[config.mk]
export PLATFORM = asap7
export DESIGN_NAME = sipo_rx
export DESIGN_NICKNAME = d
export VERILOG_FILES = /design/src/rtl/sipo_rx_pkg.sv /design/src/rtl/sipo_core.sv /design/src/rtl/sipo_rx.sv
export SDC_FILE = /design/constraint.sdc
export NUM_CORES = 1
export LEC_CHECK = 0
export BUFFER_PORTS_ARGS = -buffer_cell BUFx4_ASAP7_75t_R
export CAP_MARGIN = 25
export CELL_PAD_IN_SITES_DETAIL_PLACEMENT = 1
export CELL_PAD_IN_SITES_GLOBAL_PLACEMENT = 1
export CORE_AREA = 3 3 7.4 7.6
export CORNER = TC
export DETAILED_ROUTE_END_ITERATION = 10
export DIE_AREA = 0 0 10.4 10.6
export GPL_ROUTABILITY_DRIVEN = 0
export HOLD_SLACK_MARGIN = 5.0
export PLACE_DENSITY = 0.78
export SYNTH_ARGS = -nofsm -noshare
export SYNTH_HDL_FRONTEND = slang
export SYNTH_SLANG_ARGS = --single-unit
[constraint.sdc]
# times in ps, capacitances in fF
create_clock -name clk -period 180 [get_ports clk]
set_input_delay 36 -clock clk [delete_from_list [all_inputs] [get_ports clk]]
set_output_delay 36 -clock clk [all_outputs]
set_load 5 [all_outputs]
[src/rtl/sipo_rx_pkg.sv]
// Shared constants and types for the serial-in/parallel-out receiver.
package sipo_rx_pkg;

  localparam int WIDTH_DEFAULT = 3;
  localparam int CNT_W_DEFAULT = $clog2(WIDTH_DEFAULT);

  typedef enum logic {
    BUF_EMPTY = 1'b0,
    BUF_FULL  = 1'b1
  } buf_state_e;

  function automatic int cntWidth(input int w);
    return (w < 2) ? 1 : $clog2(w);
  endfunction

endpackage

[src/rtl/sipo_core.sv]
// Bit assembler: MSB-first shift register plus bit counter, flags the bit that completes a word.
module sipo_core
  import sipo_rx_pkg::*;
#(
  parameter int WIDTH = WIDTH_DEFAULT,
  localparam int CW = cntWidth(WIDTH)
) (
  input  logic             i_clk,
  input  logic             i_rstN,
  input  logic             i_clr,
  input  logic             i_shift,
  input  logic             i_si,
  output logic [WIDTH-1:0] o_word,
  output logic [CW-1:0]    o_count,
  output logic             o_done
);

  localparam logic [CW-1:0] LAST = CW'(WIDTH - 1);

  // Only WIDTH-1 bits need storing: the final bit is taken live from si on the completing edge.
  logic [WIDTH-2:0] r_shreg;
  logic [CW-1:0]    r_count;
  logic [WIDTH-1:0] w_assembled;
  logic             w_lastBit;

  assign w_assembled = {r_shreg, i_si};
  assign w_lastBit   = (r_count == LAST);

  always_ff @(posedge i_clk or negedge i_rstN) begin
    if (!i_rstN) begin
      r_shreg <= '0;
      r_count <= '0;
    end else if (i_clr) begin
      r_shreg <= '0;
      r_count <= '0;
    end else if (i_shift) begin
      r_shreg <= w_assembled[WIDTH-2:0];
      r_count <= w_lastBit ? '0 : r_count + 1'b1;
    end
  end

  assign o_word  = w_assembled;
  assign o_count = r_count;
  assign o_done  = i_shift & ~i_clr & w_lastBit;

endmodule

[src/rtl/sipo_rx.sv]
// Serial receiver top: one-deep output buffer with ack handshake and sticky overrun flag.
module sipo_rx
  import sipo_rx_pkg::*;
#(
  parameter int WIDTH = WIDTH_DEFAULT
) (
  input  logic             clk,
  input  logic             rst,
  input  logic             clr,
  input  logic             shift,
  input  logic             si,
  input  logic             ack,
  output logic [WIDTH-1:0] pout,
  output logic             valid,
  output logic             busy,
  output logic             ovr
);

  localparam int CW = cntWidth(WIDTH);

  logic [WIDTH-1:0] w_word;
  logic [CW-1:0]    w_count;
  logic             w_done;
  logic             w_load;
  logic             w_setOvr;
  buf_state_e       w_nextState;

  buf_state_e       r_state;
  logic [WIDTH-1:0] r_pout;
  logic             r_ovr;

  sipo_core #(
    .WIDTH(WIDTH)
  ) u_core (
    .i_clk  (clk),
    .i_rstN (rst),
    .i_clr  (clr),
    .i_shift(shift),
    .i_si   (si),
    .o_word (w_word),
    .o_count(w_count),
    .o_done (w_done)
  );

  always_ff @(posedge clk or negedge rst) begin
    if (!rst) begin
      r_state <= BUF_EMPTY;
      r_pout  <= '0;
      r_ovr   <= 1'b0;
    end else begin
      r_state <= w_nextState;
      if (w_load) r_pout <= w_word;
      if (clr) r_ovr <= 1'b0;
      else if (w_setOvr) r_ovr <= 1'b1;
    end
  end

  // A completed word arriving while full is only accepted if the consumer drains the buffer on that same edge.
  always_comb begin
    w_nextState = r_state;
    w_load      = 1'b0;
    w_setOvr    = 1'b0;
    case (r_state)
      BUF_EMPTY: begin
        if (w_done) begin
          w_nextState = BUF_FULL;
          w_load      = 1'b1;
        end
      end
      BUF_FULL: begin
        if (w_done && ack) begin
          w_load = 1'b1;
        end else if (w_done) begin
          w_setOvr = 1'b1;
        end else if (ack) begin
          w_nextState = BUF_EMPTY;
        end
      end
      default: w_nextState = BUF_EMPTY;
    endcase
  end

  assign pout  = r_pout;
  assign valid = (r_state == BUF_FULL);
  assign busy  = (w_count != '0);
  assign ovr   = r_ovr;

endmodule

[asap7_excerpts/config.mk]
# Some lines of asap7/config.mk
# A value set with ?= is a default, which the design's own settings replace.
export DONT_USE_CELLS          = *x1p*_ASAP7* *xp*_ASAP7*
export DONT_USE_CELLS          += SDF* ICG*
export IO_PLACER_H             ?= M4
export IO_PLACER_V             ?= M5
export PLACE_DENSITY ?= 0.60
export MIN_ROUTING_LAYER       ?= M2
export MIN_CLK_ROUTING_LAYER   ?= M4
export MAX_ROUTING_LAYER       ?= M7
[asap7_excerpts/tech.lef]
# Some lines of asap7/lef/asap7_tech_1x_201209.lef
LAYER M2
  TYPE ROUTING ;
  DIRECTION HORIZONTAL ;
  WIDTH 0.018 ;
  PITCH 0.045 0.036 ;
END M2
LAYER M3
  TYPE ROUTING ;
  DIRECTION VERTICAL ;
  PITCH 0.036 ;
  WIDTH 0.018 ;
END M3
LAYER M4
  TYPE ROUTING ;
  DIRECTION HORIZONTAL ;
  PITCH 0.048 ;
  WIDTH 0.024 ;
END M4
LAYER M5
  TYPE ROUTING ;
  DIRECTION VERTICAL ;
  PITCH 0.048 ;
  WIDTH 0.024 ;
END M5
LAYER M6
  TYPE ROUTING ;
  DIRECTION HORIZONTAL ;
  PITCH 0.064 ;
  WIDTH 0.032 ;
END M6
LAYER M7
  TYPE ROUTING ;
  DIRECTION VERTICAL ;
  PITCH 0.064 ;
  WIDTH 0.032 ;
  TYPE ROUTING ;
  DIRECTION VERTICAL ;
END M7
# Some lines of asap7/lef/asap7sc7p5t_28_R_1x_220121a.lef
SITE asap7sc7p5t
  CLASS CORE ;
  SIZE 0.054 BY 0.270 ;
END asap7sc7p5t
[asap7_excerpts/setRC.tcl]
# Some lines of asap7/setRC.tcl
# Resistance in kohm and capacitance in fF, per um of wire. Final timing uses extracted values instead.
set_layer_rc -layer M2 -resistance 4.62311E-02 -capacitance 1.84542E-01
set_layer_rc -layer M3 -resistance 3.63251E-02 -capacitance 1.53955E-01
set_layer_rc -layer M4 -resistance 2.03083E-02 -capacitance 1.89434E-01
set_layer_rc -layer M5 -resistance 1.93005E-02 -capacitance 1.71593E-01
set_layer_rc -layer M6 -resistance 1.18619E-02 -capacitance 1.76146E-01
set_layer_rc -layer M7 -resistance 1.25311E-02 -capacitance 1.47030E-01
set_wire_rc -signal -resistance 3.23151E-02 -capacitance 1.73323E-01
set_wire_rc -clock -resistance 5.13971E-02 -capacitance 1.44549E-01
[asap7_excerpts/cells.lib]
/* Excerpt of the cell library that the flow read, with its values unchanged. It holds, for a
   selection of cell families, the type with the most instances after synthesis of run 1. Some cells
   of the worst setup path after layout of run 1 are included. Some of that path's arcs have their
   delay table, with only the index points near the path's slews and loads. The other tables are
   samples, cut to their first index points. All files have the units and conditions of the first.
   Everything else is left out. */
/* asap7/lib/NLDM/asap7sc7p5t_INVBUF_RVT_TT_nldm_220122.lib.gz */
library (asap7sc7p5t_INVBUF_RVT_TT_nldm_211120) {
  delay_model : table_lookup;
  capacitive_load_unit (1,ff);
  leakage_power_unit : "1pW";
  time_unit : "1ps";
  voltage_unit : "1V";
  input_threshold_pct_fall : 50;
  input_threshold_pct_rise : 50;
  nom_temperature : 25;
  nom_voltage : 0.7;
  output_threshold_pct_fall : 50;
  output_threshold_pct_rise : 50;
  slew_lower_threshold_pct_fall : 10;
  slew_lower_threshold_pct_rise : 10;
  slew_upper_threshold_pct_fall : 90;
  slew_upper_threshold_pct_rise : 90;
  operating_conditions (PVT_0P7V_25C) {
    process : 1;
    temperature : 25;
    voltage : 0.7;
  }
  lu_table_template (delay_template_7x7_x1) {
    variable_1 : input_net_transition;
    variable_2 : total_output_net_capacitance;
  }
  cell (BUFx6f_ASAP7_75t_R) {
    area : 0.1458;
    pin (Y) {
      direction : output;
      function : "A";
      timing () {
        related_pin : "A";
        timing_sense : positive_unate;
        timing_type : combinational;
        cell_rise (delay_template_7x7_x1) {
          index_1 ("20, 40, 80");
          index_2 ("2.88, 5.76");
          values ( \
            "19.7255, 22.1322", \
            "24.7103, 27.1907", \
            "31.5073, 34.1041" \
          );
        }
        cell_fall (delay_template_7x7_x1) {
          index_1 ("20, 40");
          index_2 ("2.88, 5.76");
          values ( \
            "21.2604, 23.4789", \
            "27.2737, 29.6023" \
          );
        }
      }
    }
    pin (A) {
      direction : input;
      capacitance : 1.20287;
    }
  }
  cell (INVx1_ASAP7_75t_R) {
    area : 0.04374;
    leakage_power () {
      value : 51.1588;
    }
    pin (Y) {
      direction : output;
      function : "!A";
    }
    pin (A) {
      direction : input;
      capacitance : 0.619928;
    }
  }
}
/* asap7/lib/NLDM/asap7sc7p5t_SEQ_RVT_TT_nldm_220123.lib */
library (asap7sc7p5t_SEQ_RVT_TT_nldm_220123) {
  lu_table_template (delay_template_7x7) {
    variable_1 : input_net_transition;
    variable_2 : total_output_net_capacitance;
  }
  power_lut_template (passive_power_template_7x1) {
    variable_1 : input_transition_time;
  }
  cell (DFFASRHQNx1_ASAP7_75t_R) {
    area : 0.37908;
    leakage_power () {
      value : 288.555;
    }
    pin (QN) {
      direction : output;
      function : "IQN";
      timing () {
        related_pin : "CLK";
        timing_sense : non_unate;
        timing_type : rising_edge;
        cell_fall (delay_template_7x7) {
          index_1 ("5, 10, 20");
          index_2 ("1.44, 2.88, 5.76");
          values ( \
            "58.133, 67.2161, 80.6453", \
            "59.8579, 68.9454, 82.3745", \
            "63.2169, 72.3062, 85.7377" \
          );
        }
      }
    }
    pin (CLK) {
      direction : input;
      capacitance : 0.462899;
      internal_power () {
        when : "(!D * !RESETN * !SETN * !QN)";
        rise_power (passive_power_template_7x1) {
          index_1 ("5, 10, 20");
          values ( \
            "0.267014, 0.264108, 0.259228" \
          );
        }
      }
    }
    pin (D) {
      direction : input;
      capacitance : 0.561679;
    }
    pin (RESETN) {
      direction : input;
      capacitance : 0.73979;
    }
    pin (SETN) {
      direction : input;
      capacitance : 1.07945;
    }
    ff (IQN,IQNN) {
      clear : "!SETN";
      clocked_on : "CLK";
      next_state : "!D";
      preset : "!RESETN";
    }
  }
}
/* asap7/lib/NLDM/asap7sc7p5t_SIMPLE_RVT_TT_nldm_211120.lib.gz */
library (asap7sc7p5t_SIMPLE_RVT_TT_nldm_211120) {
  lu_table_template (delay_template_7x7_x1) {
    variable_1 : input_net_transition;
    variable_2 : total_output_net_capacitance;
  }
  power_lut_template (power_template_7x7_x1) {
    variable_1 : input_transition_time;
    variable_2 : total_output_net_capacitance;
  }
  cell (AND5x1_ASAP7_75t_R) {
    area : 0.11664;
    leakage_power () {
      value : 82.2591;
    }
    pin (Y) {
      direction : output;
      function : "(A * B * C * D * E)";
    }
    pin (A) {
      direction : input;
      capacitance : 0.515454;
    }
    pin (B) {
      direction : input;
      capacitance : 0.467662;
    }
    pin (C) {
      direction : input;
      capacitance : 0.466734;
    }
    pin (D) {
      direction : input;
      capacitance : 0.468173;
    }
    pin (E) {
      direction : input;
      capacitance : 0.505024;
    }
  }
  cell (NAND2x1_ASAP7_75t_R) {
    area : 0.08748;
    leakage_power () {
      value : 91.2355;
    }
    pin (Y) {
      direction : output;
      function : "(!A) + (!B)";
      internal_power () {
        related_pin : "B";
        rise_power (power_template_7x7_x1) {
          index_1 ("5, 10");
          index_2 ("0.72, 1.44");
          values ( \
            "0.193895, 0.201608", \
            "0.186267, 0.19231" \
          );
        }
      }
    }
    pin (A) {
      direction : input;
      capacitance : 0.990183;
    }
    pin (B) {
      direction : input;
      capacitance : 0.990331;
    }
  }
  cell (NAND2x2_ASAP7_75t_R) {
    area : 0.1458;
    pin (Y) {
      direction : output;
      function : "(!A) + (!B)";
      timing () {
        related_pin : "B";
        timing_sense : negative_unate;
        timing_type : combinational;
        cell_rise (delay_template_7x7_x1) {
          index_1 ("5, 10, 20");
          index_2 ("1.44, 2.88, 5.76");
          values ( \
            "8.55846, 11.6375, 17.5814", \
            "10.295, 13.3457, 19.2224", \
            "13.4508, 16.9193, 22.8014" \
          );
        }
      }
    }
    pin (A) {
      direction : input;
      capacitance : 1.92205;
    }
    pin (B) {
      direction : input;
      capacitance : 2.03952;
    }
  }
}
Cells and area after synthesis of run 1, for the excerpt's cell types
{"cell": "DFFASRHQNx1", "n": 9, "total_area_um2": 3.412}
{"cell": "INVx1", "n": 9, "total_area_um2": 0.394}
{"cell": "NAND2x1", "n": 5, "total_area_um2": 0.437}
{"cell": "AND5x1", "n": 3, "total_area_um2": 0.350}
{"cell": "BUFx6f", "n": 1, "total_area_um2": 0.146}
{"cell": "NAND2x2", "n": 1, "total_area_um2": 0.146}
{"cell": "types not in the excerpt (11)", "n": 16, "total_area_um2": 1.633}
{"cell": "all cells", "n": 44, "total_area_um2": 6.517}

Worst setup path after layout of run 1, arc by arc
Extracted parasitics: loads include the wires, and delays are computed at the effective capacitance, not at the whole load.
{"block": "layout_path_start", "kind": "register -> output", "launch_clock_arrival_ps": 38.6}
{"cell": "DFFASRHQNx1", "arc": "CLK->QN", "edges": "rise->fall", "input_wire_delay_ps": 0.0, "input_transition_ps": 18.5, "load_cap_fF": 2.09, "cell_delay_ps": 66.7}
{"cell": "BUFx6f", "arc": "A->Y", "edges": "fall->fall", "input_wire_delay_ps": 0.2, "input_transition_ps": 33.1, "load_cap_fF": 2.98, "cell_delay_ps": 25.2}
{"cell": "NAND2x2", "arc": "B->Y", "edges": "fall->rise", "input_wire_delay_ps": 0.2, "input_transition_ps": 8.9, "load_cap_fF": 1.89, "cell_delay_ps": 10.8}
{"cell": "BUFx6f", "arc": "A->Y", "edges": "rise->rise", "input_wire_delay_ps": 0.1, "input_transition_ps": 21.9, "load_cap_fF": 5.34, "cell_delay_ps": 22.0}
{"block": "layout_path_end", "arrival_time_ps": 164.5, "required_time_ps": 144.0, "setup_slack_ps": -20.5}

==> run metrics, run 1 <==
Setup-failing EPs final=7; DRT iter0 DRCs=15; Initial Utilization=about a third; H-tree depth=1; Tightest Hold Check Type=input pin to async pin; final period utilization=111%; die width=between 10 and 15 microns; Sw Pwr=approximately 60 uW; # nets final=between 80 and 90; Syn. warnings=1; final clock skew=between 2 and 3 ps; vias in the first global route=537; Placement Setup Slack=-2.69 ps; async set or reset register ratio after synthesis=between 90% and 100%; Yosys reg bits=9; Core Util, Final=between 50 and 60%; fmax=4.99 GHz; Comb power frac=42.0%; startpoint type of the worst setup path=flop; final non-filler cell area=approximately 11 sq um; share of the synthesized area in the top cell type=between 50% and 60%; Fin. Hold Viols=0; crit-path leading delay family=flip-flops; CP max-delay cell=DFFASRHQNx1; total CTS buffers=3; first-pass GRT wire length=between 200 and 300 microns; Remaining DRCs=0; TritonCTS clock tree=done; Internal=116 uW; clock-pin slew on the worst setup and hold paths=between 15 and 20 ps; Sequential Power Share=around 34%; Worst Path Required=around 140 ps; vias=502; Port-buffer cells=11; status=finished, violations left; WL final=approximately 160 microns; post-DP HPWL=122 microns; setup slack after layout=-20.5 ps; Slew HR=between 80% and 90%; CTS sink cnt=9; clock share of power=between 20% and 30%; Routed WL per cell=about 1.4 microns; core box area=approximately 19 sq um; Via-to-Cell Ratio=between 4 and 5; failing checks=setup timing; ANT cells=0; latest clock arrival within the worst-skew pair=39 ps; Data arrival, critical path=roughly 160 ps; stages on the worst setup path=3; CTS max path bufs=2; cell mode on critical path=BUFx6f; placed cell areas=slightly above 9 sq um; Crit. End Element=primary output; CP Cell Sequence=BUFx6f, NAND2x2, BUFx6f; RSZ-0062 raised after global routing=yes; first drt pass iteration count=2; PwrDens=approximately 16000 nW/um^2; Critical Path Fanout Max=2; Root Driver=BUFx2; Switching Share=34.0%; Cell Area, Synth=6.52 sq um; max-slew violations=0; P&R area growth vs syn=67.1%; I/O Pins=12; sequential-to-total area share from yosys stat=approximately 52%; Leak Pwr=between 9 and 10 nW; max-cap check violation count=0; slowest cell delay on critical path=approximately 67 ps; total gr overflow=0; synth unique cells=17; Main synth FF type=DFFASRHQNx1; die area=between 100 and 150 sq um; Post-synth top cells=9 x DFFASRHQNx1, 9 x INVx1, 5 x NAND2x1; post-synth top area cell=DFFASRHQNx1; synth top area cells=DFFASRHQNx1 52%, NAND2x1 6.7%, INVx1 6.0%, AND5x1 5.4%, OA211x2 5.4%; largest net degree at the start of global routing=10; Final ANT Viol Nets=0; Chip Height=roughly 11 microns; Global Route Usage Sum=~1.9%; Setup CP Type=flop to primary output; Max IR drop VDD=just over 6 mV; share of layout cells above drive strength 1=48.1%; Post-Syn Instances=44; row count=16; Slew @ Worst Pin=around 40 ps; post-route minimum period=around 200 ps; Worst Reg2Reg Path Length in Cells=5; setup_tns=-60.8 ps; crit path buf inv count=2; Synth Area per Inst=0.148 sq um
[state kept, by name (all words and copies together) (netlist names)]
name            flops
ovr                 1
pout                3
u_core.o_count      2
u_core.r_shreg      2
valid               1
[worst register-to-register path, stage delays in order (launching register included)]
cell and delay [ps]:
DFFASRHQNx1 70, BUFx3 30, BUFx6f 18, BUFx6f 15, AND3x1 22, OA21x2 21
[placed cells by master, fill, tap and decap left out, types with 2 or more instances in the layout]
| master | count |
|---|---|
| AND5x1 | 3 |
| AOI21x1 | 2 |
| BUFx2 | 5 |
| BUFx3 | 11 |
| BUFx4 | 5 |
| BUFx6f | 8 |
| DFFASRHQNx1 | 9 |
| INVx1 | 9 |
| NAND2x1 | 4 |
| NAND2x2 | 2 |
| NOR2x1 | 2 |
| OA211x2 | 3 |
| TIEHIx1 | 9 |
[repair_timing]
item	4_1_cts	5_1_grt
hold buffers	1	0
setup endpoints to repair	6	12
pin swaps	2	5
setup buffers	9	2
hold endpoints to repair	9	0
gates resized for setup	5	9
[kinds of logic (layout without fill, tap and decap cells)]
family                 after synthesis  after routing  share of synthesized area, %
AO/OA/AOI/OAI                        8              8                          14.3
buffers and inverters               10             39                          8.28
flip-flops                           9              9                          52.3
other                                1              9                         0.671
AND/OR/NAND/NOR                     16             16                          24.4
[path summary, 6_finish.rpt]
| check | startpoint | to | slack [ps] |
|---|---|---|---|
| setup / recovery | u_core.o_count[0] | busy | -21 |
| max in group asynchronous | rst | u_core.r_shreg[0] | 155 |
| hold reg to reg | pout[2] | pout[2] | 71 |
| hold / removal | rst | ovr | 10 |
| setup reg to reg | u_core.o_count[1] | u_core.o_count[1] | -11 |
| min in group clk | clr | ovr | 16 |
[stage by stage]
stage	total power, mW	cells	hold WS [ps]
final	0.175	113	9.64
after global routing	0.184	113	7.48
after CTS	0.169	111	10.2
after detailed placement	0.114	97	38.8
after global placement	0.114	97	38.8
after floorplan	0.0918	52	14.8
[routing by layer]
layer	part of all wire, %	GRT usage (%)	wire (microns)	up-vias
M1	-	-	-	210
M2	44	3.75	71	270
M3	40	3.34	65	15
M4	9.9	1.40	16	7
M5	5.6	0.958	9	0
M6	0	0	0	0
M7	0	0	0	-
[layout make-up]
class	count	area, sq um
clock buffer	4	0.292
fill	140	8.00
inverter	9	0.394
multi-input combinational	24	2.64
sequential	9	3.41
tap	32	0.933
tie	9	0.394
timing repair buffer	26	2.83
[power by group through the flow]
stage                     logic (mW)  registers, mW  clock network, mW
after CTS                     0.0669         0.0590             0.0431
after global routing          0.0776         0.0595             0.0471
final                         0.0737         0.0590             0.0427
after global placement        0.0518         0.0618                  0
after detailed placement      0.0525         0.0620                  0
after floorplan               0.0300         0.0618                  0
No activity file was read; power rests on OpenSTA's default activity.
==> run 2, diff against run 1 <==
--- a/config.mk
+++ b/config.mk
@@ -16,6 +16,7 @@
 export GPL_ROUTABILITY_DRIVEN = 0
 export HOLD_SLACK_MARGIN = 5.0
 export PLACE_DENSITY = 0.78
+export SKIP_LAST_GASP = 1
 export SYNTH_ARGS = -nofsm -noshare
 export SYNTH_HDL_FRONTEND = slang
 export SYNTH_SLANG_ARGS = --single-unit
==> run metrics, run 2 (synthesis results as in run 1) <==
status=finished, violations left; failing checks=setup timing; RSZ-0062 raised after global routing=yes; vias in the first global route=between 500 and 600; CP max-delay cell=DFFASRHQNx1; H-tree depth=1; Tightest Hold Check Type=input pin to async pin; setup slack after layout=-20.5 ps; FILL cells=140; total CTS buffers=3; max-cap check violation count=0; Max IR drop VDD=roughly 6.1 mV; Slew HR=about 87%; post-route minimum period=around 200 ps; Data arrival, critical path=roughly 160 ps; share of layout cells above drive strength 1=approximately half; die width=roughly 10 microns; setup_tns=-60.8 ps; CTS max path bufs=2; total gr overflow=0; latest clock arrival within the worst-skew pair=between 30 and 40 ps; Slew @ Worst Pin=slightly above 40 ps; Chip Height=10.6 microns; TritonCTS clock tree=done; WL final=162 microns; Final ANT Viol Nets=0; die area=110 sq um; cell mode on critical path=BUFx6f; Setup-failing EPs final=7; P&R area growth vs syn=67.1%; Leak Pwr=9.25 nW; PwrDens=between 15000 and 20000 nW/um^2; Worst Path Required=144 ps; Critical Path Fanout Max=2; Tot Pwr=roughly 180 uW; most common cell after layout, fill and taps aside=BUFx3; Via-to-Cell Ratio=between 4 and 5; I/O Pins=12; slowest cell delay on critical path=~67 ps; max reg flops=3; startpoint type of the worst setup path=flop; Crit. End Element=primary output; Fin. Hold Viols=0; ANT cells=0; Hold Slack=a little under 10 ps; Initial Utilization=around a third; Remaining DRCs=0; CP Cell Sequence=BUFx6f, NAND2x2, BUFx6f; final clock skew=2.74 ps; most frequent cells in the layout=11 x BUFx3, 9 x INVx1, 9 x DFFASRHQNx1, 9 x TIEHIx1, 8 x BUFx6f; final period utilization=111%; first-pass GRT wire length=between 200 and 300 microns; Routed WL per cell=around 1.4 microns; max-slew violations=0; Core Util, Final=between 50 and 60%; first drt pass iteration count=2; CTS sink cnt=9; fmax=around 5 GHz; Setup CP Type=flop to primary output; largest net degree at the start of global routing=10; vias=approximately 500; row count=16; post-DP HPWL=122 microns; clock-pin slew on the worst setup and hold paths=~18 ps; Root Driver=BUFx2; DRT iter0 DRCs=15; # nets final=88; core box area=between 15 and 20 sq um; Global Route Usage Sum=1.91%; Port-buffer cells=11
## run 2: cell counts in the layout (fill, tap and decap cells not counted)
Identical to the previous run, type by type.
## run 2: final cells by class
class / instances / area, sq um / share of cell area, %
flip-flops and latches: 9 / 3.41 / 31.3
repair buffers: 26 / 2.83 / 26.0
clock buffers: 4 / 0.292 / 2.68
inverters: 9 / 0.394 / 3.61
multi-input cells: 24 / 2.64 / 24.2
well taps: 32 / 0.933 / 8.57
tie cells: 9 / 0.394 / 3.61
## run 2: power by group
group          leakage, nW  total [mW]  internal, mW  switching, mW
sequential            1.45      0.0590        0.0543        0.00472
combinational         7.53      0.0737        0.0390         0.0346
clock                0.273      0.0427        0.0225         0.0203
total                 9.25       0.175         0.116         0.0596
## run 2: layer usage
metal  up-vias  global-route usage, %  wire, microns
M1         210                      -              -
M2         270                   3.75             71
M3          15                   3.34             65
M4           7                   1.40             16
M5           0                  0.958              9
M6           0                      0              0
M7           -                      0              0
## run 2: through the flow
stage | setup WS [ps] | cell area, sq um | cells
4_1_cts | -20.2 | 10.5 | 111
5_1_grt | -27.0 | 10.9 | 113
2_1_floorplan | -0.309 | 6.93 | 52
3_3_place_gp | -2.40 | 9.16 | 97
6_report | -20.5 | 10.9 | 113
3_5_place_dp | -2.69 | 9.16 | 97
## run 2: timing repair
item	CTS	global route
endpoints found under the setup margin	6	12
pin swaps	2	5
gates resized for setup	5	9
setup buffers	9	2
hold endpoints to repair	9	0
hold buffers	1	0
## run 2: worst max-delay path: cells and delay by family (launching register included)
family                 cells  cell delay [ps]
DFF                        1               67
buffers and inverters      2               47
and+or+nand+nor            1               11
## run 2: path summary, 6_finish.rpt
check | from | to | slack (ps) | cells after the start
max in group asynchronous | rst | u_core.r_shreg[0] | 155 | 2
min in group clk | clr | ovr | 16 | 2
min | rst | ovr | 10 | 2
max | u_core.o_count[0] | busy | -21 | 3
max reg2reg | u_core.o_count[1] | u_core.o_count[1] | -11 | 5
min reg2reg | pout[2] | pout[2] | 71 | 2
==> run 3, diff against run 2 <==
==> constraint.sdc (replaced) <==
# times in ps, capacitances in fF
create_clock -name clk -period 182 [get_ports clk]
set_input_delay 36.4 -clock clk [delete_from_list [all_inputs] [get_ports clk]]
set_output_delay 36.4 -clock clk [all_outputs]
set_load 5 [all_outputs]
==> run metrics, run 3 (synthesis results as in run 1) <==
die area=110 sq um; total CTS buffers=3; failing checks=setup timing; crit path to=busy; final clock skew=2.51 ps; Slew @ Worst Pin=approximately 42 ps; die width=around 10 microns; PwrDens=16100 nW/um^2; max-cap check violation count=0; startpoint type of the worst setup path=flop; Setup-failing EPs final=3; Initial Utilization=34.5%; I/O Pins=12; Setup CP Type=flop to primary output; Critical path origin=u_core.o_count[1]; first drt pass iteration count=1; Data arrival, critical path=154 ps; Root Driver=BUFx2; Worst Path Required=146 ps; fmax=between 5 and 6 GHz; Port-buffer cells=11; Fin. Hold Viols=0; max-slew violations=0; Multi-input gate area=2.76 sq um; placed cell areas=around 9 sq um; latest clock arrival within the worst-skew pair=39 ps; setup slack after layout=-8.75 ps; CTS sink cnt=9; Reg area=3.41 sq um; WL final=around 160 microns; RSZ-0062 raised after global routing=yes; share of layout cells above drive strength 1=47.5%; post-DP HPWL=about 120 microns; Max IR drop VDD=between 4 and 5 mV; final non-filler cell area=around 11 sq um; setup_tns=-10.7 ps; largest net degree at the start of global routing=10; CP max-delay cell=DFFASRHQNx1; vias=about 540; vias in the first global route=approximately 520; post-route minimum period=roughly 190 ps; core box area=around 19 sq um; Routed WL per cell=roughly 1.5 microns; Critical Path Fanout Max=2; FF-to-FF End=pout[0]; status=finished, violations left; Final ANT Viol Nets=0; FILL cells=roughly 150; Via-to-Cell Ratio=approximately 4.8; # nets final=between 80 and 90; P&R area growth vs syn=65.8%; Chip Height=~11 microns; CP Cell Sequence=NAND2x1, BUFx6f; H-tree depth=1; placed insts=96; clock-pin slew on the worst setup and hold paths=~18 ps; CTS max path bufs=2; r2r setup slk=-2 ps; first-pass GRT wire length=approximately 250 microns; most frequent cells in the layout=11 x BUFx3, 9 x INVx1, 9 x DFFASRHQNx1, 9 x TIEHIx1; row count=16; final period utilization=105%; max reg flops=3; Worst Reg2Reg Path Length in Cells=4; most common cell after layout, fill and taps aside=BUFx3; DRT iter0 DRCs=0; total gr overflow=0; Leak Pwr=just under 9 nW; Global Route Usage Sum=approximately 1.9%; Tightest Hold Check Type=input pin to async pin; ANT cells=0; Remaining DRCs=0; TritonCTS clock tree=done; Crit. End Element=primary output; Slew HR=about 87%; Finished Layout Cells=between 100 and 150; Tot Pwr=~170 uW; worst r2r src=valid; slowest cell delay on critical path=65 ps; Core Util, Final=57.2%
[run 3: changes by cell type in the layout (fill, tap and decap cells not counted), sizes merged]
| cell | previous run | this run |
|---|---|---|
| BUF | 30 | 29 |
[run 3: worst min path at each step]
stage	cells past startpoint	from	slack (ps)	end
2_1_floorplan	0	rst	15	ovr
3_3_place_gp	1	rst	39	valid
3_5_place_dp	1	rst	39	ovr
4_1_cts	2	rst	9	pout[1]
5_1_grt	2	rst	7	valid
6_report	2	rst	9	ovr
[run 3: worst max-delay path, delay by kind of cell, from the launching register on]
kind | cells | cell delay, ps
simple gates | 1 | 26
buf+inv | 1 | 24
flops | 1 | 65
[run 3: area by class of cell]
class,count,share of cell area [%]
Tie cell,9,3.64
Multi-Input combinational cell,24,25.5
Clock buffer,4,2.70
Inverter,9,3.64
Timing Repair Buffer,25,24.3
Tap cell,32,8.64
Sequential cell,9,31.6
[run 3: power breakdown]
group	leakage [nW]	switching, mW	total, mW	internal, mW
clock network	0.273	0.0204	0.0426	0.0222
registers	1.45	0.00453	0.0582	0.0537
logic	6.95	0.0351	0.0736	0.0385
total	8.67	0.0600	0.174	0.114
[run 3: per-layer routing]
layer,global-route usage [%],share of wire [%],vias up,routed length [microns]
M1,-,-,208,-
M2,3.48,41,302,67
M3,2.84,40,24,65
M4,1.58,12,8,19
M5,1.51,6.7,0,11
M6,0,0,0,0
M7,0,0,-,0
[run 3: through the flow]
stage	setup WS [ps]	hold slack (ps)
after detailed placement	0.183	39.3
after floorplan	0.293	15.2
after CTS	-12.7	9.40
after global routing	-15.1	7.34
final	-8.75	9.31
after global placement	2.11	39.3
[run 3: repair_timing]
action / CTS / global route
setup buffers: 8 / 3
gates cloned: 0 / 0
endpoints found under the setup margin: 6 / 10
gates resized for setup: 5 / 8
hold endpoints to repair: 9 / 0
hold buffers: 1 / 0
pin swaps: 2 / 10
